This run uses the ASAP7 PDK with modified .lib files. The gates' delay, capacitance and power values were changed, so the results differ from those of the original ASAP7. The other PDK files (.lef, .gds, wire RC) are unchanged.

<file path="config.mk">
export PLATFORM = asap7
export DESIGN_NAME = obf_seq
export DESIGN_NICKNAME = d
export VERILOG_FILES = /design/src/rtl/obf_seq.sv
export SDC_FILE = /design/constraint.sdc
export NUM_CORES = 1
export LEC_CHECK = 0
export BUFFER_PORTS_ARGS = -buffer_cell BUFx2_ASAP7_75t_R
export CAP_MARGIN = 10
export CELL_PAD_IN_SITES_DETAIL_PLACEMENT = 2
export CELL_PAD_IN_SITES_GLOBAL_PLACEMENT = 2
export CORE_ASPECT_RATIO = 1.5
export CORE_MARGIN = 0.5
export CORE_UTILIZATION = 31
export CORNER = WC
export CTS_BUF_LIST = BUFx4_ASAP7_75t_R
export DETAILED_ROUTE_END_ITERATION = 16
export PLACE_DENSITY = 0.87
export SYNTH_ARGS = -nofsm -noshare
export SYNTH_HDL_FRONTEND = slang
export SYNTH_SLANG_ARGS = --single-unit
export WC_NLDM_LIB_FILES = /design/modified/asap7sc7p5t_AO_RVT_SS_nldm_211120.lib /design/modified/asap7sc7p5t_INVBUF_RVT_SS_nldm_220122.lib /design/modified/asap7sc7p5t_OA_RVT_SS_nldm_211120.lib /design/modified/asap7sc7p5t_SIMPLE_RVT_SS_nldm_211120.lib /design/modified/asap7sc7p5t_SEQ_RVT_SS_nldm_220123.lib
</file>
<file path="constraint.sdc">
# times in ps, capacitances in fF
create_clock -name clk -period 570 [get_ports clk]
set_input_delay 28.5 -clock clk [delete_from_list [all_inputs] [get_ports clk]]
set_output_delay 28.5 -clock clk [all_outputs]
set_load 2 [all_outputs]
</file>
<file path="src/rtl/obf_seq.sv">
// obf_seq -- instruction obfuscation sequencer.
//
// Accepts one original OR1K instruction at a time. It then either passes the
// instruction through unchanged, or replaces it with a sequence of substitute
// instructions. Each substitute step is built from a 16-bit template that an
// external LUT returns for address {igu, sub}.
//
// Ports
//   clk        clock, all state on the rising edge
//   rst        synchronous active-high reset
//   obf_en     1 = substitute, 0 = pass through
//   flush      abort the sequence in progress
//   in_valid   original instruction offered
//   in_ready   sequencer idle and able to accept
//   in_insn    original instruction
//   in_igu     substitution-group index of in_insn
//   lut_addr   {igu, sub} address to the substitution LUT
//   lut_out    {type, template[15:0], last}; combinational in lut_addr
//   out_valid  out_insn valid
//   out_ready  consumer accepts out_insn
//   out_insn   emitted instruction
//   out_last   final step of the current sequence
//   out_sub    current step index
//   seq_err    sticky: a sequence ran to MAX_SUB without a last flag
`ifndef OBF_SUB_WIDTH
`define OBF_SUB_WIDTH 4
`endif
`ifndef OBF_IGU_WIDTH
`define OBF_IGU_WIDTH 8
`endif
`ifndef OBF_LUT_ADDR_WIDTH
`define OBF_LUT_ADDR_WIDTH (`OBF_IGU_WIDTH + `OBF_SUB_WIDTH)
`endif
`ifndef OBF_LUT_OUT_WIDTH
`define OBF_LUT_OUT_WIDTH 19
`endif
`ifndef OBF_INSN_TYPE_N
`define OBF_INSN_TYPE_N 2'd0
`endif
`ifndef OBF_INSN_TYPE_I
`define OBF_INSN_TYPE_I 2'd1
`endif
`ifndef OBF_INSN_TYPE_A
`define OBF_INSN_TYPE_A 2'd2
`endif

module obf_seq #(
  parameter logic [5:0] A_OPCODE = 6'h38,
  parameter int         MAX_SUB  = 2**`OBF_SUB_WIDTH-1
) (
  input  logic                           clk,
  input  logic                           rst,
  input  logic                           obf_en,
  input  logic                           flush,
  input  logic                           in_valid,
  output logic                           in_ready,
  input  logic [31:0]                    in_insn,
  input  logic [`OBF_IGU_WIDTH-1:0]      in_igu,
  output logic [`OBF_LUT_ADDR_WIDTH-1:0] lut_addr,
  input  logic [`OBF_LUT_OUT_WIDTH-1:0]  lut_out,
  output logic                           out_valid,
  input  logic                           out_ready,
  output logic [31:0]                    out_insn,
  output logic                           out_last,
  output logic [`OBF_SUB_WIDTH-1:0]      out_sub,
  output logic                           seq_err
);

  localparam int SW = `OBF_SUB_WIDTH;
  localparam int IW = `OBF_IGU_WIDTH;
  localparam int LW = `OBF_LUT_OUT_WIDTH;
  localparam logic [SW-1:0] SUB_MAX = SW'(MAX_SUB);
  localparam logic [31:0]   NOP     = 32'h15000000;

  typedef enum logic {IDLE, EMIT} state_t;

  state_t          state_q, state_d;
  logic [31:0]     insn_q, insn_d;
  logic [IW-1:0]   igu_q, igu_d;
  logic            en_q, en_d;
  logic [SW-1:0]   sub_q, sub_d;
  logic            err_q, err_d;

  logic [1:0]      lut_type;
  logic [15:0]     tmpl;
  logic            lut_last;
  logic            pass_thru;
  logic            is_sub_step;
  logic            accept_out;

  // Type I: {op, D, A, IMM}; t[9]/t[8] force r0, t[7] selects a
  // sign-extended 6-bit immediate from the template.
  function automatic logic [31:0] asm_i(input logic [15:0] t, input logic [31:0] insn);
    logic [4:0]  d, a;
    logic [15:0] imm;
    d   = t[9] ? 5'd0 : insn[25:21];
    a   = t[8] ? 5'd0 : insn[20:16];
    imm = t[7] ? {{10{t[5]}}, t[5:0]} : insn[15:0];
    return {t[15:10], d, a, imm};
  endfunction

  // Type A: register ALU form; t[7:5] force D/A/B to r0, t[4:3] and t[11:8]
  // fill the function fields.
  function automatic logic [31:0] asm_a(input logic [15:0] t, input logic [31:0] insn);
    logic [4:0] d, a, b;
    d = t[7] ? 5'd0 : insn[25:21];
    a = t[6] ? 5'd0 : insn[20:16];
    b = t[5] ? 5'd0 : insn[15:11];
    return {A_OPCODE, d, a, b, 1'b0, t[4:3], 4'b0000, t[11:8]};
  endfunction

  assign lut_type = lut_out[LW-1 -: 2];
  assign tmpl     = lut_out[16:1];
  assign lut_last = lut_out[0];

  assign lut_addr = {igu_q, sub_q};

  // A type-N result at step 0 means the group has no substitution.
  assign pass_thru   = !en_q || (lut_type == `OBF_INSN_TYPE_N && sub_q == '0);
  assign is_sub_step = (lut_type == `OBF_INSN_TYPE_I) || (lut_type == `OBF_INSN_TYPE_A);

  assign in_ready   = (state_q == IDLE);
  assign out_valid  = (state_q == EMIT);
  assign out_sub    = sub_q;
  assign seq_err    = err_q;
  assign accept_out = out_valid && out_ready;

  always_comb begin
    out_insn = NOP;
    out_last = 1'b1;
    if (pass_thru) begin
      out_insn = insn_q;
    end else if (lut_type == `OBF_INSN_TYPE_I) begin
      out_insn = asm_i(tmpl, insn_q);
      out_last = lut_last || (sub_q == SUB_MAX);
    end else if (lut_type == `OBF_INSN_TYPE_A) begin
      out_insn = asm_a(tmpl, insn_q);
      out_last = lut_last || (sub_q == SUB_MAX);
    end
  end

  always_comb begin
    state_d = state_q;
    insn_d  = insn_q;
    igu_d   = igu_q;
    en_d    = en_q;
    sub_d   = sub_q;
    err_d   = err_q;
    if (flush) begin
      state_d = IDLE;
      sub_d   = '0;
    end else begin
      case (state_q)
        IDLE: begin
          if (in_valid) begin
            insn_d  = in_insn;
            igu_d   = in_igu;
            en_d    = obf_en;
            sub_d   = '0;
            state_d = EMIT;
          end
        end
        EMIT: begin
          if (accept_out) begin
            // Forced termination of a substituted step that never flagged last.
            if (!pass_thru && is_sub_step && sub_q == SUB_MAX && !lut_last)
              err_d = 1'b1;
            if (out_last) state_d = IDLE;
            else          sub_d   = sub_q + 1'b1;
          end
        end
        default: state_d = IDLE;
      endcase
    end
  end

  always_ff @(posedge clk) begin
    if (rst) begin
      state_q <= IDLE;
      insn_q  <= '0;
      igu_q   <= '0;
      en_q    <= 1'b0;
      sub_q   <= '0;
      err_q   <= 1'b0;
    end else begin
      state_q <= state_d;
      insn_q  <= insn_d;
      igu_q   <= igu_d;
      en_q    <= en_d;
      sub_q   <= sub_d;
      err_q   <= err_d;
    end
  end

endmodule

</file>
<file path="asap7_excerpts/config.mk">
# From asap7/config.mk (excerpt)
# A value set with ?= is a default, which the design's own settings replace.
export DONT_USE_CELLS          = *x1p*_ASAP7* *xp*_ASAP7*
export DONT_USE_CELLS          += SDF* ICG*
export IO_PLACER_H             ?= M4
export IO_PLACER_V             ?= M5
export PLACE_DENSITY ?= 0.60
export MIN_ROUTING_LAYER       ?= M2
export MIN_CLK_ROUTING_LAYER   ?= M4
export MAX_ROUTING_LAYER       ?= M7
</file>
<file path="asap7_excerpts/tech.lef">
# From asap7/lef/asap7_tech_1x_201209.lef (excerpt)
LAYER M2
  TYPE ROUTING ;
  DIRECTION HORIZONTAL ;
  WIDTH 0.018 ;
  PITCH 0.045 0.036 ;
END M2
LAYER M3
  TYPE ROUTING ;
  DIRECTION VERTICAL ;
  PITCH 0.036 ;
  WIDTH 0.018 ;
END M3
LAYER M4
  TYPE ROUTING ;
  DIRECTION HORIZONTAL ;
  PITCH 0.048 ;
  WIDTH 0.024 ;
END M4
LAYER M5
  TYPE ROUTING ;
  DIRECTION VERTICAL ;
  PITCH 0.048 ;
  WIDTH 0.024 ;
END M5
LAYER M6
  TYPE ROUTING ;
  DIRECTION HORIZONTAL ;
  PITCH 0.064 ;
  WIDTH 0.032 ;
END M6
LAYER M7
  TYPE ROUTING ;
  DIRECTION VERTICAL ;
  PITCH 0.064 ;
  WIDTH 0.032 ;
  TYPE ROUTING ;
  DIRECTION VERTICAL ;
END M7
# From asap7/lef/asap7sc7p5t_28_R_1x_220121a.lef (excerpt)
SITE asap7sc7p5t
  CLASS CORE ;
  SIZE 0.054 BY 0.270 ;
END asap7sc7p5t
</file>
<file path="asap7_excerpts/setRC.tcl">
# From asap7/setRC.tcl (excerpt)
# Resistance in kohm and capacitance in fF, per um of wire. Final timing uses extracted values instead.
set_layer_rc -layer M2 -resistance 4.62311E-02 -capacitance 1.84542E-01
set_layer_rc -layer M3 -resistance 3.63251E-02 -capacitance 1.53955E-01
set_layer_rc -layer M4 -resistance 2.03083E-02 -capacitance 1.89434E-01
set_layer_rc -layer M5 -resistance 1.93005E-02 -capacitance 1.71593E-01
set_layer_rc -layer M6 -resistance 1.18619E-02 -capacitance 1.76146E-01
set_layer_rc -layer M7 -resistance 1.25311E-02 -capacitance 1.47030E-01
set_wire_rc -signal -resistance 3.23151E-02 -capacitance 1.73323E-01
set_wire_rc -clock -resistance 5.13971E-02 -capacitance 1.44549E-01
</file>
<file path="asap7_excerpts/modified/cells.lib">
/* modified .lib (not the original values) */
/* An excerpt, not the whole library; the values are the modified ones that the flow read. Cells:
   for some kinds of gate, the type with the most instances after synthesis (run 1). Some cells of
   the worst setup path after layout (run 1) are included. Some of that path's arcs have their delay
   table, with only the index points near the path's slews and loads. Of an arc's conditions, only
   those that set its delay on the path are kept. The other tables are samples, cut to their first
   index points. All files have the units and conditions of the first. Everything else is left out.
   */
/* /design/modified/asap7sc7p5t_AO_RVT_SS_nldm_211120.lib (modified) */
library (asap7sc7p5t_AO_RVT_SS_nldm_211120) {
  delay_model : table_lookup;
  capacitive_load_unit (1,ff);
  leakage_power_unit : "1pW";
  time_unit : "1ps";
  voltage_unit : "1V";
  nom_voltage : 0.63;
  lu_table_template (delay_template_7x7_x1) {
    variable_1 : input_net_transition;
    variable_2 : total_output_net_capacitance;
  }
  cell (AO21x1_ASAP7_75t_R) {
    area : 0.08748;
    leakage_power () {
      value : 989.253;
    }
    pin (Y) {
      direction : output;
      function : "(A1 * A2) + (B)";
      timing () {
        related_pin : "A1";
        timing_sense : positive_unate;
        timing_type : combinational;
        cell_rise (delay_template_7x7_x1) {
          index_1 ("5, 10, 20");
          index_2 ("0.72, 1.44, 2.88");
          values ( \
            "24.0398, 29.1553, 38.5801", \
            "25.27, 30.3885, 39.8119", \
            "27.6493, 32.7345, 42.161" \
          );
        }
      }
    }
    pin (A1) {
      direction : input;
      capacitance : 0.540231;
      rise_capacitance : 0.540231;
      fall_capacitance : 0.532413;
    }
    pin (A2) {
      direction : input;
      capacitance : 0.554665;
      rise_capacitance : 0.554415;
      fall_capacitance : 0.554665;
    }
    pin (B) {
      direction : input;
      capacitance : 0.555598;
      rise_capacitance : 0.551608;
      fall_capacitance : 0.555598;
    }
  }
}
/* /design/modified/asap7sc7p5t_INVBUF_RVT_SS_nldm_220122.lib (modified) */
library (asap7sc7p5t_INVBUF_RVT_SS_nldm_211120) {
  lu_table_template (delay_template_7x7_x1) {
    variable_1 : input_net_transition;
    variable_2 : total_output_net_capacitance;
  }
  cell (BUFx2_ASAP7_75t_R) {
    area : 0.0729;
    leakage_power () {
      value : 1395.57;
    }
    pin (Y) {
      direction : output;
      function : "A";
    }
    pin (A) {
      direction : input;
      capacitance : 0.491305;
      rise_capacitance : 0.491305;
      fall_capacitance : 0.491184;
    }
  }
  cell (BUFx6f_ASAP7_75t_R) {
    area : 0.1458;
    pin (Y) {
      direction : output;
      function : "A";
      timing () {
        related_pin : "A";
        timing_sense : positive_unate;
        timing_type : combinational;
        cell_rise (delay_template_7x7_x1) {
          index_1 ("40, 80, 160");
          index_2 ("2.88, 5.76");
          values ( \
            "52.6137, 58.6227", \
            "67.5608, 73.8829", \
            "88.6334, 95.4704" \
          );
        }
      }
    }
    pin (A) {
      direction : input;
      capacitance : 1.08566;
      rise_capacitance : 1.08566;
      fall_capacitance : 1.08448;
    }
  }
  cell (INVx1_ASAP7_75t_R) {
    area : 0.04374;
    leakage_power () {
      value : 551.583;
    }
    pin (Y) {
      direction : output;
      function : "!A";
      timing () {
        related_pin : "A";
        timing_sense : negative_unate;
        timing_type : combinational;
        cell_rise (delay_template_7x7_x1) {
          index_1 ("5, 10");
          index_2 ("0.72, 1.44");
          values ( \
            "9.14115, 13.4534", \
            "10.7691, 15.1111" \
          );
        }
      }
    }
    pin (A) {
      direction : input;
      capacitance : 0.636643;
      rise_capacitance : 0.636643;
      fall_capacitance : 0.635923;
    }
  }
}
/* /design/modified/asap7sc7p5t_OA_RVT_SS_nldm_211120.lib (modified) */
library (asap7sc7p5t_OA_RVT_SS_nldm_211120) {
  lu_table_template (delay_template_7x7_x1) {
    variable_1 : input_net_transition;
    variable_2 : total_output_net_capacitance;
  }
  power_lut_template (power_template_7x7_x1) {
    variable_1 : input_transition_time;
    variable_2 : total_output_net_capacitance;
  }
  cell (OA211x2_ASAP7_75t_R) {
    area : 0.11664;
    leakage_power () {
      value : 1728.43;
    }
    pin (Y) {
      direction : output;
      function : "(A1 * B * C) + (A2 * B * C)";
      internal_power () {
        related_pin : "C";
        when : "(!A1 * A2 * B)";
        rise_power (power_template_7x7_x1) {
          index_1 ("5, 10, 20");
          index_2 ("1.44, 2.88, 5.76");
          values ( \
            "0.0836383, 0.0858301, 0.0889465", \
            "0.0832451, 0.0854433, 0.0885886", \
            "0.0825526, 0.0849253, 0.0880266" \
          );
        }
      }
    }
    pin (A1) {
      direction : input;
      capacitance : 0.50682;
      rise_capacitance : 0.50406;
      fall_capacitance : 0.50682;
    }
    pin (A2) {
      direction : input;
      capacitance : 0.539171;
      rise_capacitance : 0.539171;
      fall_capacitance : 0.538667;
    }
    pin (B) {
      direction : input;
      capacitance : 0.408735;
      rise_capacitance : 0.408735;
      fall_capacitance : 0.403127;
    }
    pin (C) {
      direction : input;
      capacitance : 0.420175;
      rise_capacitance : 0.420175;
      fall_capacitance : 0.412461;
    }
  }
  cell (OAI21x1_ASAP7_75t_R) {
    area : 0.11664;
    pin (Y) {
      direction : output;
      function : "(!A1 * !A2) + (!B)";
      timing () {
        related_pin : "B";
        timing_sense : negative_unate;
        timing_type : combinational;
        when : "(!A1 * A2)";
        cell_rise (delay_template_7x7_x1) {
          index_1 ("20, 40");
          index_2 ("1.44, 2.88");
          values ( \
            "14.3277, 18.6088", \
            "19.1156, 24.8332" \
          );
        }
      }
    }
    pin (A1) {
      direction : input;
      capacitance : 1.15163;
      rise_capacitance : 1.15163;
      fall_capacitance : 1.1407;
    }
    pin (A2) {
      direction : input;
      capacitance : 0.979291;
      rise_capacitance : 0.979291;
      fall_capacitance : 0.977199;
    }
    pin (B) {
      direction : input;
      capacitance : 1.30767;
      rise_capacitance : 1.30664;
      fall_capacitance : 1.30767;
    }
  }
}
/* /design/modified/asap7sc7p5t_SIMPLE_RVT_SS_nldm_211120.lib (modified) */
library (asap7sc7p5t_SIMPLE_RVT_SS_nldm_211120) {
  lu_table_template (delay_template_7x7_x1) {
    variable_1 : input_net_transition;
    variable_2 : total_output_net_capacitance;
  }
  power_lut_template (power_template_7x7_x1) {
    variable_1 : input_transition_time;
    variable_2 : total_output_net_capacitance;
  }
  cell (AND3x1_ASAP7_75t_R) {
    area : 0.08748;
    leakage_power () {
      value : 904.68;
    }
    pin (Y) {
      direction : output;
      function : "(A * B * C)";
      timing () {
        related_pin : "A";
        timing_sense : positive_unate;
        timing_type : combinational;
        cell_rise (delay_template_7x7_x1) {
          index_1 ("5, 10");
          index_2 ("0.72, 1.44");
          values ( \
            "32.363, 38.2503", \
            "33.5846, 39.4372" \
          );
        }
      }
    }
    pin (A) {
      direction : input;
      capacitance : 0.499288;
      rise_capacitance : 0.497812;
      fall_capacitance : 0.499288;
    }
    pin (B) {
      direction : input;
      capacitance : 0.465131;
      rise_capacitance : 0.465131;
      fall_capacitance : 0.456805;
    }
    pin (C) {
      direction : input;
      capacitance : 0.464412;
      rise_capacitance : 0.464412;
      fall_capacitance : 0.454478;
    }
  }
  cell (NAND2x1_ASAP7_75t_R) {
    area : 0.08748;
    leakage_power () {
      value : 754.726;
    }
    pin (Y) {
      direction : output;
      function : "(!A) + (!B)";
      timing () {
        related_pin : "A";
        timing_sense : negative_unate;
        timing_type : combinational;
        cell_rise (delay_template_7x7_x1) {
          index_1 ("5, 10");
          index_2 ("0.72, 1.44, 2.88");
          values ( \
            "22.7953, 30.0233, 44.1749", \
            "25.2991, 32.5893, 46.7996" \
          );
        }
      }
      internal_power () {
        related_pin : "B";
        rise_power (power_template_7x7_x1) {
          index_1 ("5, 10, 20");
          index_2 ("0.72, 1.44");
          values ( \
            "0.0990938, 0.102193", \
            "0.095024, 0.098905", \
            "0.0918637, 0.0939571" \
          );
        }
      }
    }
    pin (A) {
      direction : input;
      capacitance : 0.712172;
      rise_capacitance : 0.712172;
      fall_capacitance : 0.687163;
    }
    pin (B) {
      direction : input;
      capacitance : 0.711822;
      rise_capacitance : 0.711751;
      fall_capacitance : 0.711822;
    }
  }
  cell (NOR2x1_ASAP7_75t_R) {
    area : 0.08748;
    leakage_power () {
      value : 676.265;
    }
    pin (Y) {
      direction : output;
      function : "(!A * !B)";
      timing () {
        related_pin : "A";
        timing_sense : negative_unate;
        timing_type : combinational;
        cell_rise (delay_template_7x7_x1) {
          index_1 ("5, 10");
          index_2 ("0.72, 1.44");
          values ( \
            "12.2713, 16.3634", \
            "13.7076, 17.83" \
          );
        }
      }
    }
    pin (A) {
      direction : input;
      capacitance : 0.874391;
      rise_capacitance : 0.849176;
      fall_capacitance : 0.874391;
    }
    pin (B) {
      direction : input;
      capacitance : 0.888758;
      rise_capacitance : 0.888758;
      fall_capacitance : 0.887156;
    }
  }
  cell (OR3x1_ASAP7_75t_R) {
    area : 0.08748;
    leakage_power () {
      value : 853.235;
    }
    pin (Y) {
      direction : output;
      function : "(A) + (B) + (C)";
    }
    pin (A) {
      direction : input;
      capacitance : 0.439343;
      rise_capacitance : 0.439343;
      fall_capacitance : 0.438751;
    }
    pin (B) {
      direction : input;
      capacitance : 0.408722;
      rise_capacitance : 0.403447;
      fall_capacitance : 0.408722;
    }
    pin (C) {
      direction : input;
      capacitance : 0.409139;
      rise_capacitance : 0.401992;
      fall_capacitance : 0.409139;
    }
  }
  cell (OR4x2_ASAP7_75t_R) {
    area : 0.11664;
    pin (Y) {
      direction : output;
      function : "(A) + (B) + (C) + (D)";
      timing () {
        related_pin : "A";
        timing_sense : positive_unate;
        timing_type : combinational;
        cell_fall (delay_template_7x7_x1) {
          index_1 ("80, 160, 320");
          index_2 ("5.76, 11.52");
          values ( \
            "112.315, 132.775", \
            "132.489, 153.43", \
            "161.811, 183.029" \
          );
        }
      }
    }
    pin (A) {
      direction : input;
      capacitance : 0.441924;
      rise_capacitance : 0.441924;
      fall_capacitance : 0.439631;
    }
    pin (B) {
      direction : input;
      capacitance : 0.406214;
      rise_capacitance : 0.401603;
      fall_capacitance : 0.406214;
    }
    pin (C) {
      direction : input;
      capacitance : 0.404317;
      rise_capacitance : 0.398879;
      fall_capacitance : 0.404317;
    }
    pin (D) {
      direction : input;
      capacitance : 0.418628;
      rise_capacitance : 0.411152;
      fall_capacitance : 0.418628;
    }
  }
  cell (XOR2x2_ASAP7_75t_R) {
    area : 0.16038;
    leakage_power () {
      value : 1974.92;
    }
    pin (Y) {
      direction : output;
      function : "(A * !B) + (!A * B)";
      timing () {
        related_pin : "A";
        timing_sense : positive_unate;
        timing_type : combinational;
        when : "!B";
        cell_rise (delay_template_7x7_x1) {
          index_1 ("5, 10, 20");
          index_2 ("1.44, 2.88");
          values ( \
            "37.5801, 44.5261", \
            "39.2371, 46.1683", \
            "42.0916, 49.0226" \
          );
        }
      }
    }
    pin (A) {
      direction : input;
      capacitance : 0.787947;
      rise_capacitance : 0.728662;
      fall_capacitance : 0.787947;
    }
    pin (B) {
      direction : input;
      capacitance : 0.838075;
      rise_capacitance : 0.838075;
      fall_capacitance : 0.830631;
    }
  }
}
/* /design/modified/asap7sc7p5t_SEQ_RVT_SS_nldm_220123.lib (modified) */
library (asap7sc7p5t_SEQ_RVT_SS_nldm_220123) {
  lu_table_template (delay_template_7x7) {
    variable_1 : input_net_transition;
    variable_2 : total_output_net_capacitance;
  }
  power_lut_template (passive_power_template_7x1) {
    variable_1 : input_transition_time;
  }
  cell (DFFHQNx1_ASAP7_75t_R) {
    area : 0.2916;
    leakage_power () {
      value : 1511.16;
    }
    pin (QN) {
      direction : output;
      function : "IQN";
      timing () {
        related_pin : "CLK";
        timing_sense : non_unate;
        timing_type : rising_edge;
        cell_fall (delay_template_7x7) {
          index_1 ("40, 80");
          index_2 ("2.88, 5.76, 11.52");
          values ( \
            "124.135, 147.193, 184.939", \
            "136.991, 160.047, 197.806" \
          );
        }
      }
    }
    pin (CLK) {
      direction : input;
      capacitance : 0.424306;
      rise_capacitance : 0.424239;
      fall_capacitance : 0.424306;
      internal_power () {
        when : "(!D * !QN)";
        fall_power (passive_power_template_7x1) {
          index_1 ("5, 10, 20");
          values ( \
            "0.275294, 0.274011, 0.271512" \
          );
        }
      }
    }
    pin (D) {
      direction : input;
      capacitance : 0.49849;
      rise_capacitance : 0.49849;
      fall_capacitance : 0.492724;
    }
    ff (IQN,IQNN) {
      clocked_on : "CLK";
      next_state : "!D";
    }
  }
}
</file>
Results with the modified .lib:
Word level (Yosys, flattened, before mapping)
Index checks and enable logic that the tools add are counted.
- add/sub/neg operators: 1
- eq/ne operators: 6
- mux-type cells: 20
- bitwise gates (word level): 2
- reduce and logical (&&, ||, !) cells: 17
- operator list (cell ; number):
    32-bit two-way mux ; 3
    5-bit two-way mux ; 5
    16-bit two-way mux ; 1
    4-bit two-way mux ; 3
    4-bit case mux with 2 select lines ; 1
    1-bit two-way mux ; 6
    3-bit AND reduction ; 2
    1-bit logical AND ; 5
    4-bit by 1-bit adder with 4-bit output (second input constant) ; 1
    4-bit == test (second input constant) ; 1
    4-bit logical NOT ; 1
    2-bit inequality test (second input constant) ; 2
    4-bit AND reduction ; 1
    1-bit logical NOT ; 3
    1-bit logical OR ; 3
    2-bit by 1-bit == test with 1-bit output (second input constant) ; 1
    2-bit == test (second input constant) ; 1
    2-bit logical NOT ; 1
    2-bit by 1-bit inequality test with 1-bit output (second input constant) ; 1
    1-bit NOT ; 2
    1-bit case mux with 2 select lines ; 1
    2-bit OR reduction ; 1
- bits in registers: 47
- input bits: 65
- word-level logic and storage cells: 52

Depth between registers and ports, before layout
Gate-level depths: netlist (run 1).
- word-level depth: 8
- mapped depth: 6
- depth with buffers taken out: 4

Worst setup path before layout (run 1)
Ideal clock, no wire load.
- path kind: flip-flop to flip-flop
- from: register state_q (netlist: out_valid)
- to: register en_q
- arrival time: 420.6 ps
- path slack: 114.6 ps
- stages on the path, launching flop included: 6
- path buffers: 2
- period minus slack after synthesis: 455.4 ps
- cell sequence: DFFHQNx1 NAND2x2 OR2x2 BUFx6f BUFx2 OA211x2
- cells in the longest elaborated chain, start to end: 2
- ends and longest elaborated chain (item ; line ; text):
    start, declared ; 77 ; state_t state_q, state_d;
    start signal, assigned ; 186 ; state_q <= state_d;
    1-bit NOT (no line) ; n/a ;
    3-bit AND reduction (no line) ; n/a ;
    end signal, assigned ; 189 ; en_q <= en_d;
    end, declared ; 80 ; logic en_q, en_d;
No other way between the ends.
A chain may end at the register's enable or synchronous reset.

Final worst setup path (run 1)
- from: register en_q
- to: output port out_insn[10]
- cells in the longest elaborated chain, start to end: 3
- ends and longest elaborated chain (item ; line ; text):
    1-bit logical NOT ; 119 ; assign pass_thru = !en_q || (lut_type == `OBF_INSN_TYPE_N && sub_q == '0);
    1-bit logical OR ; 119 ;
    32-bit two-way mux ; 131 ; if (pass_thru) begin
    end, declared ; 63 ; output logic [31:0] out_insn,
No other way between the ends.

Cells and area after synthesis (run 1), for the excerpt's cell types
- instances and area (cell type ; number ; total area (µm²)):
    OA211x2 ; 48 ; 5.599
    DFFHQNx1 ; 47 ; 13.705
    NAND2x1 ; 45 ; 3.937
    INVx1 ; 34 ; 1.487
    OAI21x1 ; 18 ; 2.100
    BUFx2 ; 14 ; 1.021
    NOR2x1 ; 11 ; 0.962
    AO21x1 ; 8 ; 0.700
    OR3x1 ; 7 ; 0.612
    AND3x1 ; 5 ; 0.437
    BUFx6f ; 3 ; 0.437
    OR4x2 ; 3 ; 0.350
    XOR2x2 ; 1 ; 0.160
    types not in the excerpt (20) ; 44 ; 5.847
    total ; 288 ; 37.354

Slew, load and delay along the final worst setup path (run 1)
Extracted parasitics: loads include the wires, and delays are computed at the effective capacitance, not at the whole load.
- path kind: flip-flop to output port
- clock arrival at the launching flip-flop: 139.9 ps
- arcs (cell type ; arc ; transitions ; wire delay to the input (ps) ; input transition (ps) ; fanout ; load (fF) ; cell delay (ps) ; arrival at the output (ps)):
    DFFHQNx1 ; CLK to QN ; rise to fall ; 0.0 ; 63.3 ; 6 ; 4.42 ; 143.7 ; 283.7
    OR4x2 ; A to Y ; fall to fall ; 0.3 ; 87.4 ; 4 ; 6.42 ; 116.0 ; 400.0
    BUFx12f ; A to Y ; fall to fall ; 1.2 ; 62.8 ; 8 ; 11.69 ; 72.5 ; 473.7
    OAI21x1 ; B to Y ; fall to rise ; 0.9 ; 32.6 ; 1 ; 1.64 ; 18.0 ; 492.6
    BUFx6f ; A to Y ; rise to rise ; 0.4 ; 40.6 ; 1 ; 2.13 ; 51.2 ; 544.2
- arrival time: 544.4 ps
- required time: 541.5 ps
- path slack: -2.9 ps

Results with the modified .lib:
==> results of run 1 <==
-- cell families (layout without fill, tap and decap cells) --
| family | count (synthesis) | in the layout | share of synthesized area (%) |
|---|---|---|---|
| and+or+nand+nor | 89 | 89 | 23.4 |
| buffers and inverters | 61 | 262 | 11.4 |
| DFF | 47 | 47 | 36.7 |
| xor gates and xnor gates | 1 | 1 | 0.429 |
| AOI/OAI and AO/OA | 90 | 91 | 28.1 |
-- final timing paths --
path / from / endpoint / slack (ps)
max reg2reg: out_sub[3] / out_valid / 78
max: en_q / out_insn[10] / -3
min reg2reg: insn_q[3] / insn_q[3] / 141
min: in_valid / out_sub[3] / 11
-- cell type report --
cell class              count  share of cell area (%)
repair buffers            220                    32.5
well taps                  98                    5.02
inverters                  34                    2.64
clock inverters             2                   0.154
flip-flops and latches     47                    24.1
multi-input cells         181                    34.5
clock buffers               6                    1.08
-- flip-flops by register name (all words and copies together) (netlist names) --
register,flops
insn_q,32
igu_q,8
out_sub,4
en_q,1
out_valid,1
seq_err,1
-- worst max-delay path: stages, from the launching register on --
cell and delay, ps:
DFFHQNx1 144, OR4x2 116, BUFx12f 73, OAI21x1 18, BUFx6f 51
-- Yosys cell counts --
cell and count:
OR3x1 7, BUFx12f 1, DFFHQNx1 47, INVx1 34, OR4x1 3, OAI21x1 18, AND4x1 1, OAI22x1 1
BUFx4f 5, OR5x1 1, AND3x1 5, BUFx6f 3, OR2x2 2, BUFx5 1, BUFx8 1, NAND2x2 1
AO21x1 8, NOR3x1 3, NAND2x1 45, AO222x2 5, NOR2x1 11, AO22x1 1, OA211x2 48, BUFx2 14
AOI21x1 2, NAND3x2 2, AND4x2 2, AND2x2 2, XOR2x2 1, OA21x2 7, OR2x4 1, OR4x2 3
BUFx3 2
-- where the power goes --
| part | switching (mW) | internal (mW) |
|---|---|---|
| Combinational | 0.0242 | 0.0319 |
| Clock | 0.0233 | 0.0165 |
| Sequential | 0.00386 | 0.0503 |
| Total | 0.0514 | 0.0987 |
-- per-stage QoR --
step	instance area, um^2	setup TNS [ps]	hold slack (ps)	power, mW	worst slack (ps)
finish	56.9	-6.40	11.0	0.151	-2.89
global route	56.9	-460	7.27	0.158	-27.6
CTS	55.5	-75.3	4.14	0.147	-9.21
detailed placement	46.3	0	75.3	0.0958	106
global placement	46.3	0	76.6	0.0953	109
floorplan	37.4	0	16.5	0.0813	115
-- metal layers --
metal / wire [um] / vias to the layer above / share of wire [%]
M7: 0 / - / 0
M6: 0 / 0 / 0
M5: 55 / 0 / 4.7
M4: 87 / 67 / 7.4
M3: 651 / 190 / 55
M2: 380 / 1845 / 32
M1: - / 1397 / -
-- timing repair --
action | in CTS | in global routing
setup buffers | 7 | 1
pin swaps | 11 | 5
hold endpoints to repair | 47 | 0
hold buffers | 93 | 0
endpoints found under the setup margin | 33 | 31
gates cloned | 1 | 0
resized for setup | 33 | 37
-- layout by cell type (no fill, tap or decap), types with 3 or more instances in the layout --
master	netlist	routed
OR4x1	3	3
AOI21x1	2	3
OA211x2	48	48
BUFx3	2	12
NOR3x1	3	3
AO21x1	8	8
BUFx2	14	178
OAI21x1	18	18
DFFHQNx1	47	47
OR3x1	7	7
NOR2x1	11	11
BUFx6f	3	29
OR4x2	3	3
BUFx4	0	6
AND3x1	5	5
OA21x2	7	7
AO222x2	5	5
INVx1	34	35
NAND2x1	45	44
==> results.json, run 1 <==
{
  "status": "finished with violations",
  "violations": "negative setup slack",
  "vias": 3499,
  "hp-class": "in -> reg",
  "seqCellArea_um2": 13.7,
  "timing.fmax_mhz": 1750,
  "wl_um": 1180,
  "num_rows": 49,
  "yosysTopAreaCell": "DFFHQNx1",
  "top_usage_layer": "M3",
  "leakagePower_nw": 551,
  "synthTopCellsByArea": "DFFHQNx1, OA211x2, NAND2x1",
  "hpwl_um": 746,
  "startpoint_type": "flip-flop",
  "cp_max_fo": 8,
  "final_cells": 588,
  "drv_cap": 0,
  "use_m2_pct": 18.9,
  "syn_inst": 288,
  "layout-drive-gt1-share_pct": 61.8,
  "power.density_nw_per_um2": 2650,
  "end_kind": "output pin",
  "dr.pass1.iters": 2,
  "holdPathStages": 4,
  "grt_pass1_vias": 3809,
  "clock_latency_ps": 140,
  "place_congestion": 0.544,
  "numCtsBuffers": 5,
  "placed_cells": 478,
  "use_m4_pct": 3.09,
  "drt-wirelength-per-cell_um": 2.00,
  "yosysWarnings": 1,
  "irDropWorstVdd_mv": 1.20,
  "dieArea_um2": 144,
  "coreArea_um2": 118,
  "cp.arrival_ps": 544,
  "synth.top_cell.area_share_pct": 36.7,
  "clock-sinks": 47,
  "synth.net_count": 353,
  "overflow": 0,
  "grt.total_usage_pct": 10.1,
  "die-width_um": 9.96,
  "min_period_ps": 573,
  "drt_iter0_markers": 56,
  "areaGrowthSynthToFinish_pct": 52.4,
  "ios": 117,
  "path_class": "reg -> out",
  "hold_viol_final": 0,
  "routed_via_density": 5.95,
  "ys_ff_latch": 47,
  "utilization_pct": 48.3,
  "cts_tree": "built",
  "synth.avg_cell_area_um2": 0.130,
  "synth_area_um2": 37.4,
  "grt_max_degree": 43,
  "grt_pass1_wl_um": 1840,
  "tightest_slew_ps": 187,
  "final.setup.worst_slack_ps": -2.89,
  "worstPathRequired_ps": 542,
  "grt_use_m3_pct": 23.0,
  "yosysSeqAreaShare_pct": 36.7,
  "clockRootBuffer": "BUFx4",
  "die_h_um": 14.4,
  "post-route-period-util_pct": 101,
  "detail-route-antenna-nets": 0,
  "nets": 554,
  "cts.clk_slew.worst_paths_ps": 63,
  "htreeDepth": 2,
  "r2r_cells": 7,
  "start_util_pct": 31.7,
  "numPortBuffers": 116,
  "setup_viol": 4,
  "rsz0062_at_grt": "yes",
  "skew_ps": 8.88,
  "drc_errors": 0,
  "cts_buffer_depth": 2,
  "multi_input_area_um2": 19.6,
  "fill_cells": 842,
  "maxSlewViolCount": 0,
  "ys_types": 33,
  "max_slew_margin_pct": 41.6,
  "antenna_cells": 0
}
(Power assumes the default switching activity.)
==> run 2: changes to the inputs <==
Settings changed: CORE_UTILIZATION 31 to 30, PLACE_DENSITY 0.87 to 0.85.
Results with the modified .lib:
==> results.json, run 2 (synthesis results as in run 1) <==
{
  "rsz0062_at_grt": "yes",
  "coreArea_um2": 122,
  "clockRootBuffer": "BUFx4",
  "power_frac_clock_pct": 26.1,
  "drt-wirelength-per-cell_um": 2.03,
  "startpoint_type": "flip-flop",
  "num_rows": 50,
  "place_ws_ps": 65.8,
  "drt_iter0_markers": 69,
  "cts.clk_slew.worst_paths_ps": 66,
  "crit_path_cell_trace": "OR4x2 > BUFx6f > OAI21x1 > BUFx3",
  "cts_buffer_depth": 2,
  "nets": 559,
  "share_comb_of_total_power_pct": 37.8,
  "path_class": "reg -> out",
  "cp_max_fo": 6,
  "cts_tree": "built",
  "intPower_mw": 0.0970,
  "timing.fmax_mhz": 1720,
  "min_period_ps": 583,
  "detail-route-antenna-nets": 0,
  "layout-drive-gt1-share_pct": 62.6,
  "skew_ps": 8.93,
  "antenna_cells": 0,
  "worstPathRequired_ps": 542,
  "ios": 117,
  "seqPwrFrac_pct": 36.1,
  "mostFrequentLayoutCells": "BUFx2, OA211x2, DFFHQNx1",
  "top_register": "insn_q",
  "worst-r2r-setup-slack_ps": 45,
  "slowest_stage": "DFFHQNx2",
  "grt_max_degree": 42,
  "swShare_pct": 35.3,
  "start_util_pct": 30.7,
  "max_slew_margin_pct": 43.1,
  "final.setup.worst_slack_ps": -12.9,
  "die_h_um": 14.7,
  "hp-class": "in -> reg",
  "dr.pass1.iters": 4,
  "htreeDepth": 2,
  "hold_viol_final": 0,
  "tightest_slew_ps": 182,
  "wl_um": 1210,
  "holdWs_ps": 17.9,
  "numPortBuffers": 116,
  "grt_pass1_vias": 3844,
  "violations": "negative setup slack",
  "cp.arrival_ps": 554,
  "clock_latency_ps": 142,
  "power.density_nw_per_um2": 2620,
  "place_congestion": 0.532,
  "grt.total_usage_pct": 10.0,
  "post-route-period-util_pct": 102,
  "areaGrowthSynthToFinish_pct": 53.6,
  "dieArea_um2": 148,
  "die-width_um": 10.1,
  "status": "finished with violations",
  "clock-sinks": 47,
  "end_kind": "output pin",
  "hpwl_um": 763,
  "p_sw_mw": 0.0531,
  "largest_reg_flops": 32,
  "grt_pass1_wl_um": 1860,
  "max_stage_delay_ps": 155,
  "setup_viol": 13,
  "maxSlewViolCount": 0,
  "layout_commonest_cell": "BUFx2",
  "overflow": 0,
  "drc_errors": 0,
  "vias": 3526,
  "drv_cap": 0,
  "numCtsBuffers": 5,
  "routed_via_density": 5.93,
  "leakagePower_nw": 558,
  "irDropWorstVdd_mv": 0.832
}
==> run 2: path summary, 6_finish.rpt <==
kind | depth (start not counted) | start | endpoint
worst min-delay path | 4 | in_igu[6] | igu_q[6]
worst min register to register | 2 | seq_err | seq_err
worst max register to register | 5 | out_valid | insn_q[10]
worst max-delay path | 4 | en_q | out_insn[10]
==> run 2: final cells by class <==
class	count	area, um^2
well taps	100	2.92
inverters	34	1.50
repair buffers	225	19.0
flip-flops and latches	47	13.7
clock buffers	5	0.510
clock inverters	3	0.175
multi-input cells	181	19.6
fillers	872	64.4
==> run 2: metal layers <==
layer	part of all wire (%)	up-vias	global-route usage (%)	routed length (um)
M7	0	-	0	0
M6	0	0	0	0
M5	4.8	2	3.07	58
M4	7.3	66	3.78	88
M3	55	151	23.5	667
M2	32	1900	17.8	390
M1	-	1407	-	-
==> run 2: power by group through the flow <==
stage | combinational (mW) | clock [mW] | sequential [mW]
floorplan | 0.0259 | 0 | 0.0554
global placement | 0.0395 | 0 | 0.0560
detailed placement | 0.0400 | 0 | 0.0561
CTS | 0.0518 | 0.0398 | 0.0542
global route | 0.0597 | 0.0425 | 0.0547
finish | 0.0569 | 0.0394 | 0.0543
==> run 2: what timing repair did <==
item,CTS,global route
gates cloned,1,0
setup buffers,10,1
hold buffers,94,0
setup endpoints to repair,33,32
pin swaps,4,10
gates resized for setup,28,38
endpoints found under the hold margin,47,0
==> run 2: critical path, delay by kind of cell (launching register included) <==
family | cells | cell delay, ps
AOI/OAI and AO/OA | 1 | 15
buffers and inverters | 2 | 127
DFF | 1 | 155
and+or+nand+nor | 1 | 115
==> run 2: per-stage QoR <==
stage / total power, mW / area (um^2) / util [%] / setup TNS [ps] / cells
floorplan: 0.0813 / 37.4 / - / 0 / 288
global placement: 0.0955 / 46.5 / 38.2 / 0 / 481
detailed placement: 0.0961 / 46.5 / 38.2 / 0 / 481
CTS: 0.146 / 55.8 / 45.8 / -124 / 594
global route: 0.157 / 57.4 / 47.1 / -663 / 595
finish: 0.151 / 57.4 / 47.1 / -89.9 / 595
==> run 3: changes to the inputs <==
==> constraint.sdc (replaced) <==
# times in ps, capacitances in fF
create_clock -name clk -period 570 [get_ports clk]
set_input_delay 57 -clock clk [delete_from_list [all_inputs] [get_ports clk]]
set_output_delay 57 -clock clk [all_outputs]
set_load 2 [all_outputs]
Results with the modified .lib:
==> results.json, run 3 (synthesis results as in run 1) <==
{
  "status": "finished with violations",
  "violations": "negative setup slack",
  "num_rows": 50,
  "ios": 117,
  "coreArea_um2": 122,
  "rr_startpoint": "out_sub[2]",
  "timing.fmax_mhz": 1630,
  "nets": 555,
  "rsz0062_at_grt": "yes",
  "max_stage_delay_ps": 149,
  "antenna_cells": 0,
  "dr.pass1.iters": 3,
  "hold_start": "in_insn[6]",
  "hold_viol_final": 0,
  "numPortBuffers": 116,
  "max_slew_margin_pct": 36.6,
  "grt_pass1_vias": 3620,
  "htreeDepth": 2,
  "cp_max_fo": 7,
  "m4_length_um": 83,
  "utilization_pct": 46.8,
  "wl_m2_um": 407,
  "worstPathRequired_ps": 513,
  "slowest_stage": "DFFHQNx2",
  "largest_reg_flops": 32,
  "place_congestion": 0.534,
  "final_cells": 591,
  "end_kind": "output pin",
  "cts_buffer_depth": 2,
  "setup_viol": 22,
  "crit_path_cell_trace": "OR4x2 > BUFx6f > OAI21x1 > BUFx6f",
  "routed_via_density": 6.01,
  "clock-sinks": 47,
  "drv_cap": 0,
  "top_register": "insn_q",
  "hp-class": "in -> reg",
  "power.density_nw_per_um2": 2630,
  "crit_path_frequent_cell": "BUFx6f",
  "die-width_um": 10.1,
  "startpoint_type": "flip-flop",
  "detail-route-antenna-nets": 0,
  "cts.clk_slew.worst_paths_ps": 64,
  "reg2reg_to": "out_valid",
  "fill_cells": 877,
  "die_h_um": 14.7,
  "wl_m3_um": 674,
  "grt_pass1_wl_um": 1760,
  "r2r_cells": 8,
  "drc_errors": 0,
  "layout_commonest_cell": "BUFx2",
  "final.setup.worst_slack_ps": -42.1,
  "holdWs_ps": 5.85,
  "skew_ps": 8.10,
  "hpwl_um": 781,
  "wl_um": 1210,
  "layout-drive-gt1-share_pct": 61.9,
  "drt-wirelength-per-cell_um": 2.05,
  "clock_latency_ps": 140,
  "grt.total_usage_pct": 9.59,
  "cts_tree": "built",
  "placed_cells": 483,
  "start_util_pct": 30.7,
  "min_period_ps": 612,
  "worstHoldEndpoint": "insn_q[6]",
  "dieArea_um2": 148,
  "vias": 3551,
  "drt_iter0_markers": 73,
  "worst-r2r-setup-slack_ps": 34,
  "tns_ps": -553,
  "mostFrequentLayoutCells": "BUFx2, OA211x2, DFFHQNx1",
  "clockRootBuffer": "BUFx4",
  "tightest_slew_ps": 203,
  "numCtsBuffers": 5,
  "leakagePower_nw": 550,
  "overflow": 0,
  "irDropWorstVdd_mv": 1.04,
  "holdPathStages": 3,
  "path_class": "reg -> out",
  "cp-startpoint": "en_q",
  "maxSlewViolCount": 0,
  "cp.arrival_ps": 555,
  "grt_max_degree": 42,
  "areaGrowthSynthToFinish_pct": 52.4,
  "post-route-period-util_pct": 107
}
[run 3: worst max path at each step]
stage                        end  slack, ps
floorplan                   en_q        115
global placement    out_insn[15]         66
detailed placement  out_insn[15]         61
CTS                  out_insn[6]        -55
global route        out_insn[14]        -63
finish               out_insn[5]        -42
[run 3: where the power goes]
group          internal, mW  total, mW  leakage (nW)  switching [mW]
Sequential           0.0503     0.0542          61.5         0.00386
Combinational        0.0306     0.0551           480          0.0241
Clock                0.0165     0.0403          7.88          0.0237
[run 3: per-stage QoR]
step	power, mW	cell area, um^2	setup WS, ps
after CTS	0.146	53.9	-55.5
after global routing	0.156	56.9	-63.1
final	0.150	56.9	-42.1
after detailed placement	0.0966	46.7	61.0
after global placement	0.0959	46.7	66.1
after floorplan	0.0813	37.4	115
[run 3: area by class of cell]
| type | count | area, um^2 | area share, % |
|---|---|---|---|
| Timing Repair Buffer | 221 | 18.5 | 32.4 |
| Sequential cell | 47 | 13.7 | 24.1 |
| Inverter | 34 | 1.50 | 2.64 |
| Clock inverter | 2 | 0.0875 | 0.154 |
| Tap cell | 100 | 2.92 | 5.12 |
| Clock buffer | 6 | 0.612 | 1.08 |
| Multi-Input combinational cell | 181 | 19.6 | 34.5 |
[run 3: worst max-delay path, delay by kind of cell (launching register included)]
kind / cells / cell delay [ps]
compound gates: 1 / 17
buf+inv: 2 / 128
simple gates: 1 / 119
flops: 1 / 149
[run 3: repair_timing]
| item | CTS | global route |
|---|---|---|
| pin swaps | 13 | 6 |
| endpoints found under the hold margin | 45 | 32 |
| hold buffers | 50 | 32 |
| resized for setup | 53 | 6 |
| setup buffers | 13 | 4 |
| setup endpoints to repair | 33 | 33 |
| cloned | 1 | 0 |
[run 3: layer usage]
metal	global-route usage [%]	part of all wire (%)	vias up
M3	22.2	56	180
M7	0	0	-
M2	17.5	34	1908
M4	3.55	6.8	64
M5	2.64	3.8	0
M6	0	0	0
M1	-	-	1399
